File: src/rtl/uart_rx_fifo.sv
// 8N1 UART receiver feeding a first-word-fall-through receive FIFO.
// Sticky overflow / frame-error flags; set takes priority over clear.
module uart_rx_fifo #(
   parameter int unsigned ClockFrequency = 50_000_000,
   parameter int unsigned BaudRate       = 115_200,
   parameter int unsigned FifoDepth      = 8
) (
   input  logic                             clk_i,
   input  logic                             rst_i,
   input  logic                             rx_i,
   output logic [7:0]                       rdata_o,
   output logic                             rvalid_o,
   input  logic                             rready_i,
   output logic [$clog2(FifoDepth+1)-1:0]   level_o,
   output logic                             overflow_o,
   output logic                             frame_err_o,
   input  logic                             clear_err_i
);

   localparam int unsigned Div  = (ClockFrequency + BaudRate / 2) / BaudRate;
   localparam int unsigned CntW = $clog2(Div);
   localparam int unsigned PtrW = $clog2(FifoDepth);
   localparam int unsigned LvlW = $clog2(FifoDepth + 1);

   localparam logic [CntW-1:0] CntHalf = CntW'(Div / 2 - 1);
   localparam logic [CntW-1:0] CntFull = CntW'(Div - 1);
   localparam logic [LvlW-1:0] LvlFull = LvlW'(FifoDepth);

   typedef enum logic [2:0] {StIdle, StStart, StData, StStop, StBreak} state_e;

   state_e state_q, state_d;

   logic            rx_meta_q, rx_s_q, rx_prev_q;
   logic            fall;
   logic [CntW-1:0] cnt_q;
   logic            cnt_zero;
   logic [2:0]      bit_idx_q;
   logic [7:0]      shift_q;

   logic cnt_load_half, cnt_load_full, bit_clr, shift_en, push, ferr_set;

   logic [7:0]      mem_q [FifoDepth];
   logic [PtrW-1:0] wptr_q, rptr_q;
   logic [LvlW-1:0] level_q;
   logic            full, empty, pop, wr, ovf_set;
   logic            overflow_q, frame_err_q;

   // Synchroniser plus one flop for falling-edge detection; idle-high reset.
   always_ff @(posedge clk_i) begin
      if (rst_i) begin
         rx_meta_q <= 1'b1;
         rx_s_q    <= 1'b1;
         rx_prev_q <= 1'b1;
      end else begin
         rx_meta_q <= rx_i;
         rx_s_q    <= rx_meta_q;
         rx_prev_q <= rx_s_q;
      end
   end

   assign fall     = rx_prev_q & ~rx_s_q;
   assign cnt_zero = (cnt_q == '0);

   always_ff @(posedge clk_i) begin
      if (rst_i) begin
         state_q <= StIdle;
      end else begin
         state_q <= state_d;
      end
   end

   always_comb begin
      state_d = state_q;
      case (state_q)
         StIdle:  if (fall) state_d = StStart;
         StStart: if (cnt_zero) state_d = rx_s_q ? StIdle : StData;
         StData:  if (cnt_zero && bit_idx_q == 3'd7) state_d = StStop;
         StStop:  if (cnt_zero) state_d = rx_s_q ? StIdle : StBreak;
         StBreak: if (rx_s_q) state_d = StIdle;
         default: state_d = StIdle;
      endcase
   end

   always_comb begin
      cnt_load_half = (state_q == StIdle) && fall;
      cnt_load_full = ((state_q == StStart) && cnt_zero && !rx_s_q) ||
                      ((state_q == StData) && cnt_zero);
      bit_clr       = (state_q == StStart) && cnt_zero;
      shift_en      = (state_q == StData) && cnt_zero;
      push          = (state_q == StStop) && cnt_zero && rx_s_q;
      ferr_set      = (state_q == StStop) && cnt_zero && !rx_s_q;
   end

   always_ff @(posedge clk_i) begin
      if (rst_i) begin
         cnt_q     <= '0;
         bit_idx_q <= '0;
         shift_q   <= '0;
      end else begin
         if (cnt_load_half) begin
            cnt_q <= CntHalf;
         end else if (cnt_load_full) begin
            cnt_q <= CntFull;
         end else if (!cnt_zero) begin
            cnt_q <= cnt_q - CntW'(1);
         end
         if (bit_clr) begin
            bit_idx_q <= '0;
         end else if (shift_en) begin
            bit_idx_q <= bit_idx_q + 3'd1;
         end
         // Line order is LSB first, so each new bit enters at the MSB.
         if (shift_en) begin
            shift_q <= {rx_s_q, shift_q[7:1]};
         end
      end
   end

   assign full    = (level_q == LvlFull);
   assign empty   = (level_q == '0);
   assign pop     = rready_i && !empty;
   assign wr      = push && (!full || pop);
   assign ovf_set = push && full && !pop;

   always_ff @(posedge clk_i) begin
      if (rst_i) begin
         wptr_q  <= '0;
         rptr_q  <= '0;
         level_q <= '0;
         for (int i = 0; i < int'(FifoDepth); i++) begin
            mem_q[i] <= '0;
         end
      end else begin
         if (wr) begin
            mem_q[wptr_q] <= shift_q;
            wptr_q        <= wptr_q + PtrW'(1);
         end
         if (pop) begin
            rptr_q <= rptr_q + PtrW'(1);
         end
         if (wr && !pop) begin
            level_q <= level_q + LvlW'(1);
         end else if (pop && !wr) begin
            level_q <= level_q - LvlW'(1);
         end
      end
   end

   always_ff @(posedge clk_i) begin
      if (rst_i) begin
         overflow_q  <= 1'b0;
         frame_err_q <= 1'b0;
      end else begin
         if (ovf_set) begin
            overflow_q <= 1'b1;
         end else if (clear_err_i) begin
            overflow_q <= 1'b0;
         end
         if (ferr_set) begin
            frame_err_q <= 1'b1;
         end else if (clear_err_i) begin
            frame_err_q <= 1'b0;
         end
      end
   end

   assign rdata_o     = mem_q[rptr_q];
   assign rvalid_o    = !empty;
   assign level_o     = level_q;
   assign overflow_o  = overflow_q;
   assign frame_err_o = frame_err_q;

endmodule

File: config.mk
export PLATFORM = asap7
export DESIGN_NAME = uart_rx_fifo
export DESIGN_NICKNAME = d
export VERILOG_FILES = /design/src/rtl/uart_rx_fifo.sv
export SDC_FILE = /design/constraint.sdc
export NUM_CORES = 1
export LEC_CHECK = 0
export ABC_CLOCK_PERIOD_IN_PS = 520
export BUFFER_PORTS_ARGS = -buffer_cell BUFx4_ASAP7_75t_R
export CAP_MARGIN = 20
export CORE_ASPECT_RATIO = 1.4
export CORE_MARGIN = 2.5
export CORE_UTILIZATION = 40
export CORNER = BC
export DETAILED_ROUTE_END_ITERATION = 16
export PLACE_DENSITY = 0.57
export SETUP_SLACK_MARGIN = 40.0
export SLEW_MARGIN = 20
export SYNTH_ARGS = -nofsm -noshare
export SYNTH_HDL_FRONTEND = slang
export SYNTH_SLANG_ARGS = --single-unit
File: constraint.sdc
# times in ps, capacitances in fF
create_clock -name clk_i -period 520 [get_ports clk_i]
set_input_delay 104 -clock clk_i [delete_from_list [all_inputs] [get_ports clk_i]]
set_output_delay 104 -clock clk_i [all_outputs]
set_load 3 [all_outputs]
; Yosys cells after proc, flatten, opt, wreduce, memory -nomap -nowiden
; Memory sizes are Yosys's and may differ from the RTL's. A register that Yosys moved wholly into a read port is not among the register bits.
; Cells that the tools add are included.
[word_totals]
n_memories = 1
in_bits = 5
wordCells = 94
ramBits = 64
reg_bits = 38
[memory_table]
columns = memory, depth, width, rd, rd_clocked_by_memory_dff, write_ports, line_no
row1 = mem_q, 8, 8, 1, 1, 8, 42  ; logic [7:0] mem_q [FifoDepth];
[classes]
n_addsub = 6
bitwise_logic = 2
eq_ne = 13
n_mux = 26
reduce_logical = 32
[ops]
columns = operator, count
row1 = two-way mux 3 bit, 9
row2 = two-way mux 9 bit, 2
row3 = two-way mux 8 bit, 2
row4 = one-hot mux 3 bit (5 select lines), 1
row5 = logical AND 1 bit, 14
row6 = "!= test 2 bit, second input constant", 5
row7 = "adder 3 x 1 -> 3 bit, second input constant", 3
row8 = logical NOT 9 bit, 1
row9 = two-way mux 1 bit, 9
row10 = "subtractor 9 x 1 -> 9 bit, second input constant", 1
row11 = two-way mux 4 bit, 2
row12 = OR reduction 8 bit, 1
row13 = "== test 3 x 2 -> 1 bit, second input constant", 2
row14 = "== test 3 bit, second input constant", 2
row15 = nonzero test 2 bit, 3
row16 = logical NOT 1 bit, 5
row17 = AND reduction 5 bit, 1
row18 = "adder 4 x 1 -> 4 bit, second input constant", 1
row19 = "== test 4 bit, second input constant", 1
row20 = logical NOT 4 bit, 1
row21 = OR reduction 2 bit, 2
row22 = "subtractor 4 x 1 -> 4 bit, second input constant", 1
row23 = "== test 3 x 1 -> 1 bit, second input constant", 1
row24 = logical NOT 3 bit, 1
row25 = 7 further kinds, 8

; Depth between registers and ports, before layout
; Gate-level depths: netlist (run 1).
[logic_depth]
ltp_word = 10
mapped_depth = 11

; Worst setup path before layout (run 1)
; No wires, ideal clock.
[synth_path]
path_kind = input to register
start = in rready_i
end = reg level_q[2], in the netlist level_o[2]
t_arrival_ps = 254.4
path_stages = 8
setup_slack_ps = 251.4
setup_ps = 14.2
required_time_ps = 505.8
path_buffers = 1
cell_sequence = OR3x1 BUFx2 AND4x1 INVx2 FAx1 OA211x2 OR3x1 AOI21x1
[synth_via]
elab_chain_cells = 6
elab_cells_between_ends = 9
[synth_lines]
columns = item, line_no
row1 = start: declaration, 13  ; input logic rready_i,
row2 = logical AND 1 bit *, 121  ; assign pop = rready_i && !empty;
row3 = logical OR 1 bit, 122  ; assign wr = push && (!full || pop);
row4 = logical AND 1 bit, 122
row5 = logical NOT 1 bit, 143  ; end else if (pop && !wr) begin
row6 = logical AND 1 bit, 143
row7 = nonzero test 2 bit (no line), --
row8 = end signal: assignment, 142  ; level_q <= level_q + LvlW'(1);
row9 = end signal: assignment, 144  ; level_q <= level_q - LvlW'(1);
row10 = end: declaration, 44  ; logic [LvlW-1:0] level_q;
; Mark *: on every way between the ends. The rest lies on a longest branch, timed or not.
; A chain may end at the register's enable or synchronous reset.

==> metrics.txt, run 1 <==
RSZ-0062 raised after global routing false; register share of total power between 40% and 50%; placed instance count approximately 700; die area 361 um^2; Detail Placement HPWL around 1200 um; Vias roughly 5300; # diodes 0; CP Capture Type output port; DP Worst Slack 189 ps; Clock Latency Late Sink around 50 ps; Synth async-reset ratio 0%; share of total power in combinational logic between 30% and 40%; switch share about a third; Hold WC Path Type reg2reg; R2R cell count 9; slew at the pin closest to its max-slew limit 124 ps; largest cells by area after synthesis DFFHQNx1, OAI21x1, OR3x1, OA211x2, NAND2x1; area grow syn2layout 4.66%; vias in the first global route about 4600; switching pwr roughly 0.28 mW; flops & latches, synth 105; WP data required 416 ps; WL final 1650 um; Worst Clk Skew 4.40 ps; area of the mapped netlist 77.9 um^2; via-per-instance ratio roughly 7.4; Num CTS Buffers 9; DR iter-0 viols approximately 120; row cnt 60; maximum clock insertion buffer count 2; signal arrival time at the worst endpoint 287 ps; final hold slack ~31 ps; Net Count, Synth approximately 600; PD cells between 10000 and 15000 mW/mm^2; worst-path maximum fanout 33; outcome completed; M4 WL post-DR between 90 and 100 um; wl on M2 647 um; GR Util All Layers between 5 and 6%; WS Path Type reg2out; Reg clk slew, reported paths approximately 22 ps; GP Congestion roughly 0.55; Fmax about 2.6 GHz; Distinct cells, synth 31; cts repair resizes 0; Cells after Synth slightly above 600; Reg2Reg Launch Point cnt_q[0]; most common cell in the netlist DFFHQNx1; setup_tns 0 ps; Hold Startpoint rx_meta_q; final net count 595; Pins Over Slew Limit 0; CTS Hold Buffers Added 0; core region area between 150 and 200 um^2; largest net degree at the start of global routing 63; top cell type's share of synthesized area between 30% and 40%; Post-synth top flop DFFHQNx1; count of final hold-check violations 0; Non-Filler Instances ~710; post-CTS setup buffer count 0; yosys warns 1; I/O Buffers 19; Clock power frac a little under a quarter; CTS Root Cell BUFx4; internal power about 0.55 mW; register area share after synthesis approximately 39%; share of cells above drive strength 1 approximately a quarter; Clock Sinks 105; detailed-route DRC error count 0; Startpoint Class register; die height between 20 and 25 um; top routing layer used M5; Hold Path Stages 1; mean area per synthesized cell 0.128 um^2; worst relative slew slack between 60% and 70%; CTS tree built; Final setup viols 0; H-Tree Depth 3; share of the clock period used by the worst path around 75%; leakage power 52.3 nW; Antenna Nets Post-Route 0; routed wl M3 approximately 890 um; max_cap viols 0; num ports 20; DRT Pass-1 Iters 3; top cells by count, synth DFFHQNx1, OR3x1, OAI21x1, INVx1, OA211x2; Final WS setup around 130 ps; post-synth top area cell DFFHQNx1; GRT overflow 0; initial core utilization ~41%; global-route wire length before repair approximately 2500 um; Final min period between 300 and 400 ps; DR WL/cell between 2 and 2.5 um; Worst VDD drop approximately 2.8 mV; Die X-Extent roughly 17 um
state kept, by name, indices dropped and copies added (netlist names), 3 cells and up, named ones only:
signal / cells
level_o: 4
shift_q: 8
rptr_q: 3
cnt_q: 9
wptr_q: 3
bit_idx_q: 3
state_q: 3
mem_q: 64
power groups by stage:
stage / combinational (mW) / clock (mW) / sequential, mW
final: 0.273 / 0.195 / 0.360
after global placement: 0.271 / 0 / 0.372
after CTS: 0.273 / 0.197 / 0.360
after detailed placement: 0.272 / 0 / 0.373
after floorplan: 0.243 / 0 / 0.363
after global routing: 0.284 / 0.205 / 0.362
stage by stage:
step                utilization [%]  cell area [um^2]  total power, mW
floorplan                         -              77.9            0.606
global placement               41.9              79.5            0.643
detailed placement             41.9              79.5            0.645
CTS                            42.9              81.5            0.830
global route                   42.9              81.5            0.851
finish                         42.9              81.5            0.828
kinds of logic after synthesis:
kind of cell / synth area share [%]
xor+xnor: 1.24
fa+ha+maj: 0.262
flops: 39.3
buf+inv: 8.54
simple gates: 26.8
compound gates: 23.8
worst paths after layout:
check,endpoint,slack [ps]
setup reg to reg,level_o[2],223
hold reg to reg,rx_s_q,31
setup / recovery,rdata_o[0],129
hold / removal,rx_s_q,31
worst max-delay path, cell delays in order, from the launching register on:
cell      delay, ps
DFFHQNx1         38
BUFx3            33
INVx1            53
OA211x2          48
OR3x1            21
OA21x2           13
BUFx4            20
placed cells by master, fill, tap and decap left out, types with 13 or more instances in the layout:
| cell | n |
|---|---|
| AND2x2 | 13 |
| AND3x1 | 21 |
| AO21x1 | 25 |
| BUFx4 | 28 |
| DFFHQNx1 | 105 |
| INVx1 | 56 |
| NAND2x1 | 47 |
| OA211x2 | 52 |
| OA21x2 | 16 |
| OAI21x1 | 59 |
| OR2x2 | 16 |
| OR3x1 | 77 |
per-layer routing:
layer  vias up  GRT usage, %
M1        2085             -
M2        2964          11.5
M3         205          12.0
M4          22          1.73
M5           0          1.09
M6           0             0
M7           -             0
layout make-up:
| class | instances | area, um^2 |
|---|---|---|
| fill | 959 | 108 |
| multi-input combinational | 393 | 40.6 |
| sequential | 105 | 30.6 |
| tap | 120 | 3.50 |
| inverter | 58 | 2.57 |
| timing repair buffer | 22 | 2.20 |
| clock buffer | 14 | 1.81 |
| clock inverter | 2 | 0.204 |
No activity file was read; power rests on OpenSTA's default activity.
==> run 2, diff against run 1 <==
--- a/config.mk
+++ b/config.mk
@@ -5,7 +5,7 @@
 export SDC_FILE = /design/constraint.sdc
 export NUM_CORES = 1
 export LEC_CHECK = 0
-export ABC_CLOCK_PERIOD_IN_PS = 520
+export ABC_CLOCK_PERIOD_IN_PS = 395
 export BUFFER_PORTS_ARGS = -buffer_cell BUFx4_ASAP7_75t_R
 export CAP_MARGIN = 20
 export CORE_ASPECT_RATIO = 1.4
==> constraint.sdc (replaced) <==
# times in ps, capacitances in fF
create_clock -name clk_i -period 395 [get_ports clk_i]
set_input_delay 79 -clock clk_i [delete_from_list [all_inputs] [get_ports clk_i]]
set_output_delay 79 -clock clk_i [all_outputs]
set_load 3 [all_outputs]
==> metrics.txt, run 2 (synthesis results as in run 1) <==
row cnt 60; Clock Sinks ~110; signal arrival time at the worst endpoint about 260 ps; Non-Filler Instances 717; leakage power 52.5 nW; routed wl M3 between 900 and 1000 um; num ports 20; Startpoint Class register; GP Congestion 0.591; Clock Latency Late Sink a little over 50 ps; Largest regs mem_q (64), cnt_q (9), shift_q (8); wl on M2 ~650 um; Num CTS Buffers 9; Final min period about 340 ps; global-route wire length before repair ~2600 um; post-CTS setup buffer count 0; vias in the first global route between 4000 and 5000; M4 WL post-DR 94 um; Detail Placement HPWL approximately 1200 um; maximum clock insertion buffer count 2; # diodes 0; WS Path Type reg2out; share of cells above drive strength 1 approximately a quarter; max_cap viols 0; Pins Over Slew Limit 0; GR Util All Layers ~5.6%; Hold WC Path Type reg2reg; worst-path maximum fanout 41; CTS Hold Buffers Added 0; Final setup viols 0; die height approximately 22 um; RSZ-0062 raised after global routing false; slew at the pin closest to its max-slew limit ~170 ps; core region area between 150 and 200 um^2; CTS tree built; Reg2Reg Launch Point cnt_q[0]; Worst Clk Skew around 4.5 ps; detailed-route DRC error count 0; largest net degree at the start of global routing 62; GRT overflow 0; DRT Pass-1 Iters 3; H-Tree Depth 3; Antenna Nets Post-Route 0; Reg clk slew, reported paths around 22 ps; Most flops, register mem_q; placed instance count 701; Fmax approximately 3.0 GHz; Hold Startpoint rx_meta_q; I/O Buffers 19; R2R cell count 10; DR iter-0 viols 174; die area around 360 um^2; DR WL/cell roughly 2.4 um; max reg flops 64; setup_tns 0 ps; via-per-instance ratio 7.55; initial core utilization 41.0%; PD cells around 13000 mW/mm^2; Vias about 5400; FF-to-FF setup slack between 100 and 150 ps; Worst VDD drop about 3.7 mV; commonest non-fill, non-tap cell in the layout DFFHQNx1; CTS Root Cell BUFx4; Hold Path Stages 1; worst relative slew slack between 40% and 50%; Die X-Extent 16.8 um; outcome completed; Min-Delay Endpoint rx_s_q; share of the clock period used by the worst path between 80% and 90%; CP Capture Type output port; Worst R2R End level_o[2]; most frequent cells in the layout DFFHQNx1, OR3x1, OAI21x1, INVx1, OA211x2; area grow syn2layout 5.08%; WP data required between 300 and 400 ps; Final Total Pwr roughly 1.1 mW; count of final hold-check violations 0; final net count 598; WL final 1690 um; cts repair resizes 0
==> run 2: cell count changes in the layout (fill, tap and decap cells not counted) <==
cell,previous run,this run
BUFx3,3,6
BUFx4f,0,2
INVx5,2,1
INVx3,0,1
BUFx2,3,1
==> run 2: cell type report <==
cell class | count | area, um^2
Clock buffer | 14 | 1.90
Clock inverter | 2 | 0.175
Fill cell | 966 | 108
Inverter | 58 | 2.57
Multi-Input combinational cell | 393 | 40.6
Sequential cell | 105 | 30.6
Tap cell | 120 | 3.50
Timing Repair Buffer | 25 | 2.46
==> run 2: how the worst max path moves through the flow <==
stage	endpoint	slack (ps)	depth (start not counted)
2_1_floorplan	level_o[2]	151	8
3_3_place_gp	rdata_o[0]	114	6
3_5_place_dp	rdata_o[3]	111	6
4_1_cts	rdata_o[3]	53	6
5_1_grt	rdata_o[5]	46	6
6_report	rdata_o[3]	60	6
==> run 2: through the flow <==
stage	cell area [um^2]	utilization [%]	setup WS [ps]	hold slack [ps]
floorplan	77.9	-	151	30.4
global placement	79.7	42.0	114	30.7
detailed placement	79.7	42.0	111	31.3
CTS	81.8	43.1	53.1	31.7
global route	81.8	43.1	45.6	32.8
finish	81.8	43.1	59.5	31.3
==> run 2: worst max-delay path: stages, from the launching register on <==
cell and delay (ps):
DFFHQNx1 39, BUFx3 37, INVx1 31, OA211x2 39
AO21x1 17, OA21x2 17, BUFx4 20
==> run 2: power breakdown <==
| part | switching (mW) | leakage, nW | internal (mW) |
|---|---|---|---|
| clock network | 0.137 | 1.72 | 0.124 |
| logic | 0.191 | 33.6 | 0.173 |
| registers | 0.0362 | 17.2 | 0.438 |
| total | 0.365 | 52.5 | 0.735 |
==> run 2: per-layer routing <==
metal  vias to the layer above  part of all wire (%)  global-route usage [%]
M3                         238                    53                    12.2
M2                        3054                    38                    12.1
M7                           -                     0                       0
M5                           0                   2.5                    1.78
M4                          30                   5.6                    1.20
M6                           0                     0                       0
M1                        2091                     -                       -
==> run 3, diff against run 2 <==
--- a/config.mk
+++ b/config.mk
@@ -5,7 +5,8 @@
 export SDC_FILE = /design/constraint.sdc
 export NUM_CORES = 1
 export LEC_CHECK = 0
-export ABC_CLOCK_PERIOD_IN_PS = 395
+export ABC_AREA = 1
+export ABC_CLOCK_PERIOD_IN_PS = 280
 export BUFFER_PORTS_ARGS = -buffer_cell BUFx4_ASAP7_75t_R
 export CAP_MARGIN = 20
 export CORE_ASPECT_RATIO = 1.4
@@ -13,7 +14,7 @@
 export CORE_UTILIZATION = 40
 export CORNER = BC
 export DETAILED_ROUTE_END_ITERATION = 16
-export PLACE_DENSITY = 0.57
+export PLACE_DENSITY = 0.59
 export SETUP_SLACK_MARGIN = 40.0
 export SLEW_MARGIN = 20
 export SYNTH_ARGS = -nofsm -noshare
==> constraint.sdc (replaced) <==
# times in ps, capacitances in fF
create_clock -name clk_i -period 280 [get_ports clk_i]
set_input_delay 56 -clock clk_i [delete_from_list [all_inputs] [get_ports clk_i]]
set_output_delay 56 -clock clk_i [all_outputs]
set_load 3 [all_outputs]
==> metrics.txt, run 3 <==
Multi-input gate area ~36 um^2; Synth async-reset ratio 0%; most frequent cells in the layout DFFHQNx1, AO21x1, OAI22x1, INVx1, NAND2x1; Fill cells slightly below 900; Net Count, Synth around 500; FF-to-FF setup slack just under 50 ps; yosys warns 1; final net count 528; largest net degree at the start of global routing 33; Clock Latency Late Sink about 51 ps; largest cells by area after synthesis DFFHQNx1, AO21x1, OAI22x1, NAND2x1, OA21x2; RSZ-0062 raised after global routing true; Detail Placement HPWL 1000 um; share of cells above drive strength 1 24.5%; Simple-Gate Fraction of Synth Area between 10% and 20%; wl on M2 552 um; Cells after Synth 500; die area 337 um^2; Largest regs mem_q (64), cnt_q (9), shift_q (8); Reg clk slew, reported paths about 22 ps; CP Capture Type output port; CTS tree built; Final setup viols 0; DRT Pass-1 Iters 4; M4 WL post-DR ~80 um; switch share between 30% and 40%; adder-cell share of the synthesized area less than 1%; Final Total Pwr around 1.9 mW; via-per-instance ratio just under 7; DR WL/cell ~2.2 um; count of final hold-check violations 0; largest family of logic cells by synthesized area compound AO/OA/AOI/OAI gates; Pins Over Slew Limit 0; Clock power frac a little over a fifth; Num CTS Buffers 9; post-synth top area cell DFFHQNx1; max reg flops 64; top routing layer used M5; Die X-Extent ~16 um; commonest non-fill, non-tap cell in the layout DFFHQNx1; GR Util All Layers 5.10%; # diodes 0; signal arrival time at the worst endpoint approximately 210 ps; flops & latches, synth between 100 and 150; Worst VDD drop 8.59 mV; complex-gate fraction of the synthesized area approximately 32%; setup_tns 0 ps; num ports 20; Reg area slightly above 30 um^2; WS Path Type reg2out; Post-synth top flop DFFHQNx1; initial core utilization between 40% and 50%; leakage power approximately 48 nW; routed wl M3 around 740 um; share of total power in combinational logic between 40% and 50%; R2R cell count 7; register area share after synthesis about 43%; max_cap viols 0; Final min period ~270 ps; Clock Sinks approximately 110; outcome completed; row cnt between 50 and 60; top cells by count, synth DFFHQNx1, AO21x1, OAI22x1, INVx1, NAND2x1; WP data required around 220 ps; post-synthesis xor/xnor area fraction 0.452%; core region area between 150 and 200 um^2; Hold Path Stages 2; most common cell in the netlist DFFHQNx1; internal power between 1 and 1.5 mW; die height ~21 um; global-route wire length before repair 2220 um; CTS Root Cell BUFx4; Worst Clk Skew 3.93 ps; GP Congestion 0.548; Most flops, register mem_q; Distinct cells, synth 35; worst-path maximum fanout 16; I/O Buffers 19; area grow syn2layout 11.2%; switching pwr roughly 0.65 mW; vias in the first global route about 4300; worst relative slew slack between 60 and 70%; WL final 1400 um; area of the mapped netlist 71.0 um^2; register share of total power a little under two fifths; Startpoint Class register; GRT overflow 0; CTS Hold Buffers Added 0; mean area per synthesized cell approximately 0.14 um^2; share of the clock period used by the worst path 95.5%; Antenna Nets Post-Route 0; top cell type's share of synthesized area between 40% and 50%; slew at the pin closest to its max-slew limit a little under 100 ps; Vias about 4400; maximum clock insertion buffer count 2; PD cells about 24000 mW/mm^2; H-Tree Depth 3; DR iter-0 viols 136; Hold WC Path Type in2reg; detailed-route DRC error count 0; Fmax around 3.7 GHz
==> run 3: worst paths after layout <==
path	start	endpoint
setup reg to reg	cnt_q[0]	mem_q[3][5]
setup / recovery	register	rdata_o[3]
hold reg to reg	rx_meta_q	rx_s_q
hold / removal	rx_i	rx_meta_q
==> run 3: repair_timing <==
item | in CTS | in global routing
pin swaps | 14 | 8
gates cloned | 2 | 1
setup buffers | 5 | 10
setup endpoints to repair | 12 | 42
endpoints found under the hold margin | 0 | 0
resized for setup | 24 | 7
==> run 3: routing by layer <==
layer  global-route usage (%)  vias up
M7                          0        -
M4                       1.50       22
M6                          0        0
M5                       1.52        0
M1                          -     1778
M3                       10.7      130
M2                       10.8     2503
==> run 3: power groups by stage <==
stage / Combinational [mW] / Clock (mW) / Sequential, mW
3_3_place_gp: 0.672 / 0 / 0.735
6_report: 0.749 / 0.400 / 0.715
4_1_cts: 0.731 / 0.403 / 0.713
5_1_grt: 0.783 / 0.420 / 0.719
2_1_floorplan: 0.578 / 0 / 0.708
3_5_place_dp: 0.673 / 0 / 0.736
==> run 3: cell families (layout without fill, tap and decap cells) <==
family / after synthesis / in the layout
xor+xnor: 2 / 2
flops: 105 / 105
buf+inv: 71 / 98
compound gates: 210 / 210
fa+ha+maj: 1 / 1
simple gates: 111 / 111
==> run 3: final cells by class <==
class	count	share of cell area [%]
timing repair buffer	44	6.30
multi-input combinational	324	45.5
inverter	38	2.22
sequential	105	38.8
clock buffer	14	2.75
clock inverter	2	0.185
tap	114	4.21
==> run 3: per-stage QoR <==
step           cells  util [%]  hold WS (ps)  setup WS (ps)  cell area [um^2]
4_1_cts          630      45.1          21.9           10.7              77.6
6_report         641      45.9          23.9           12.6              78.9
3_5_place_dp     607      43.1          31.6           37.8              74.1
5_1_grt          641      45.9          20.6           4.14              78.9
2_1_floorplan    500         -          30.4           38.5              71.0
3_3_place_gp     607      43.1          30.6           42.3              74.1
==> run 3: worst max-delay path, cell delays in order (launching register included) <==
cell	delay (ps)
DFFHQNx2	53
BUFx10	25
AO21x1	17
AO21x1	17
AO21x1	18
NAND2x1	12
BUFx4f	15
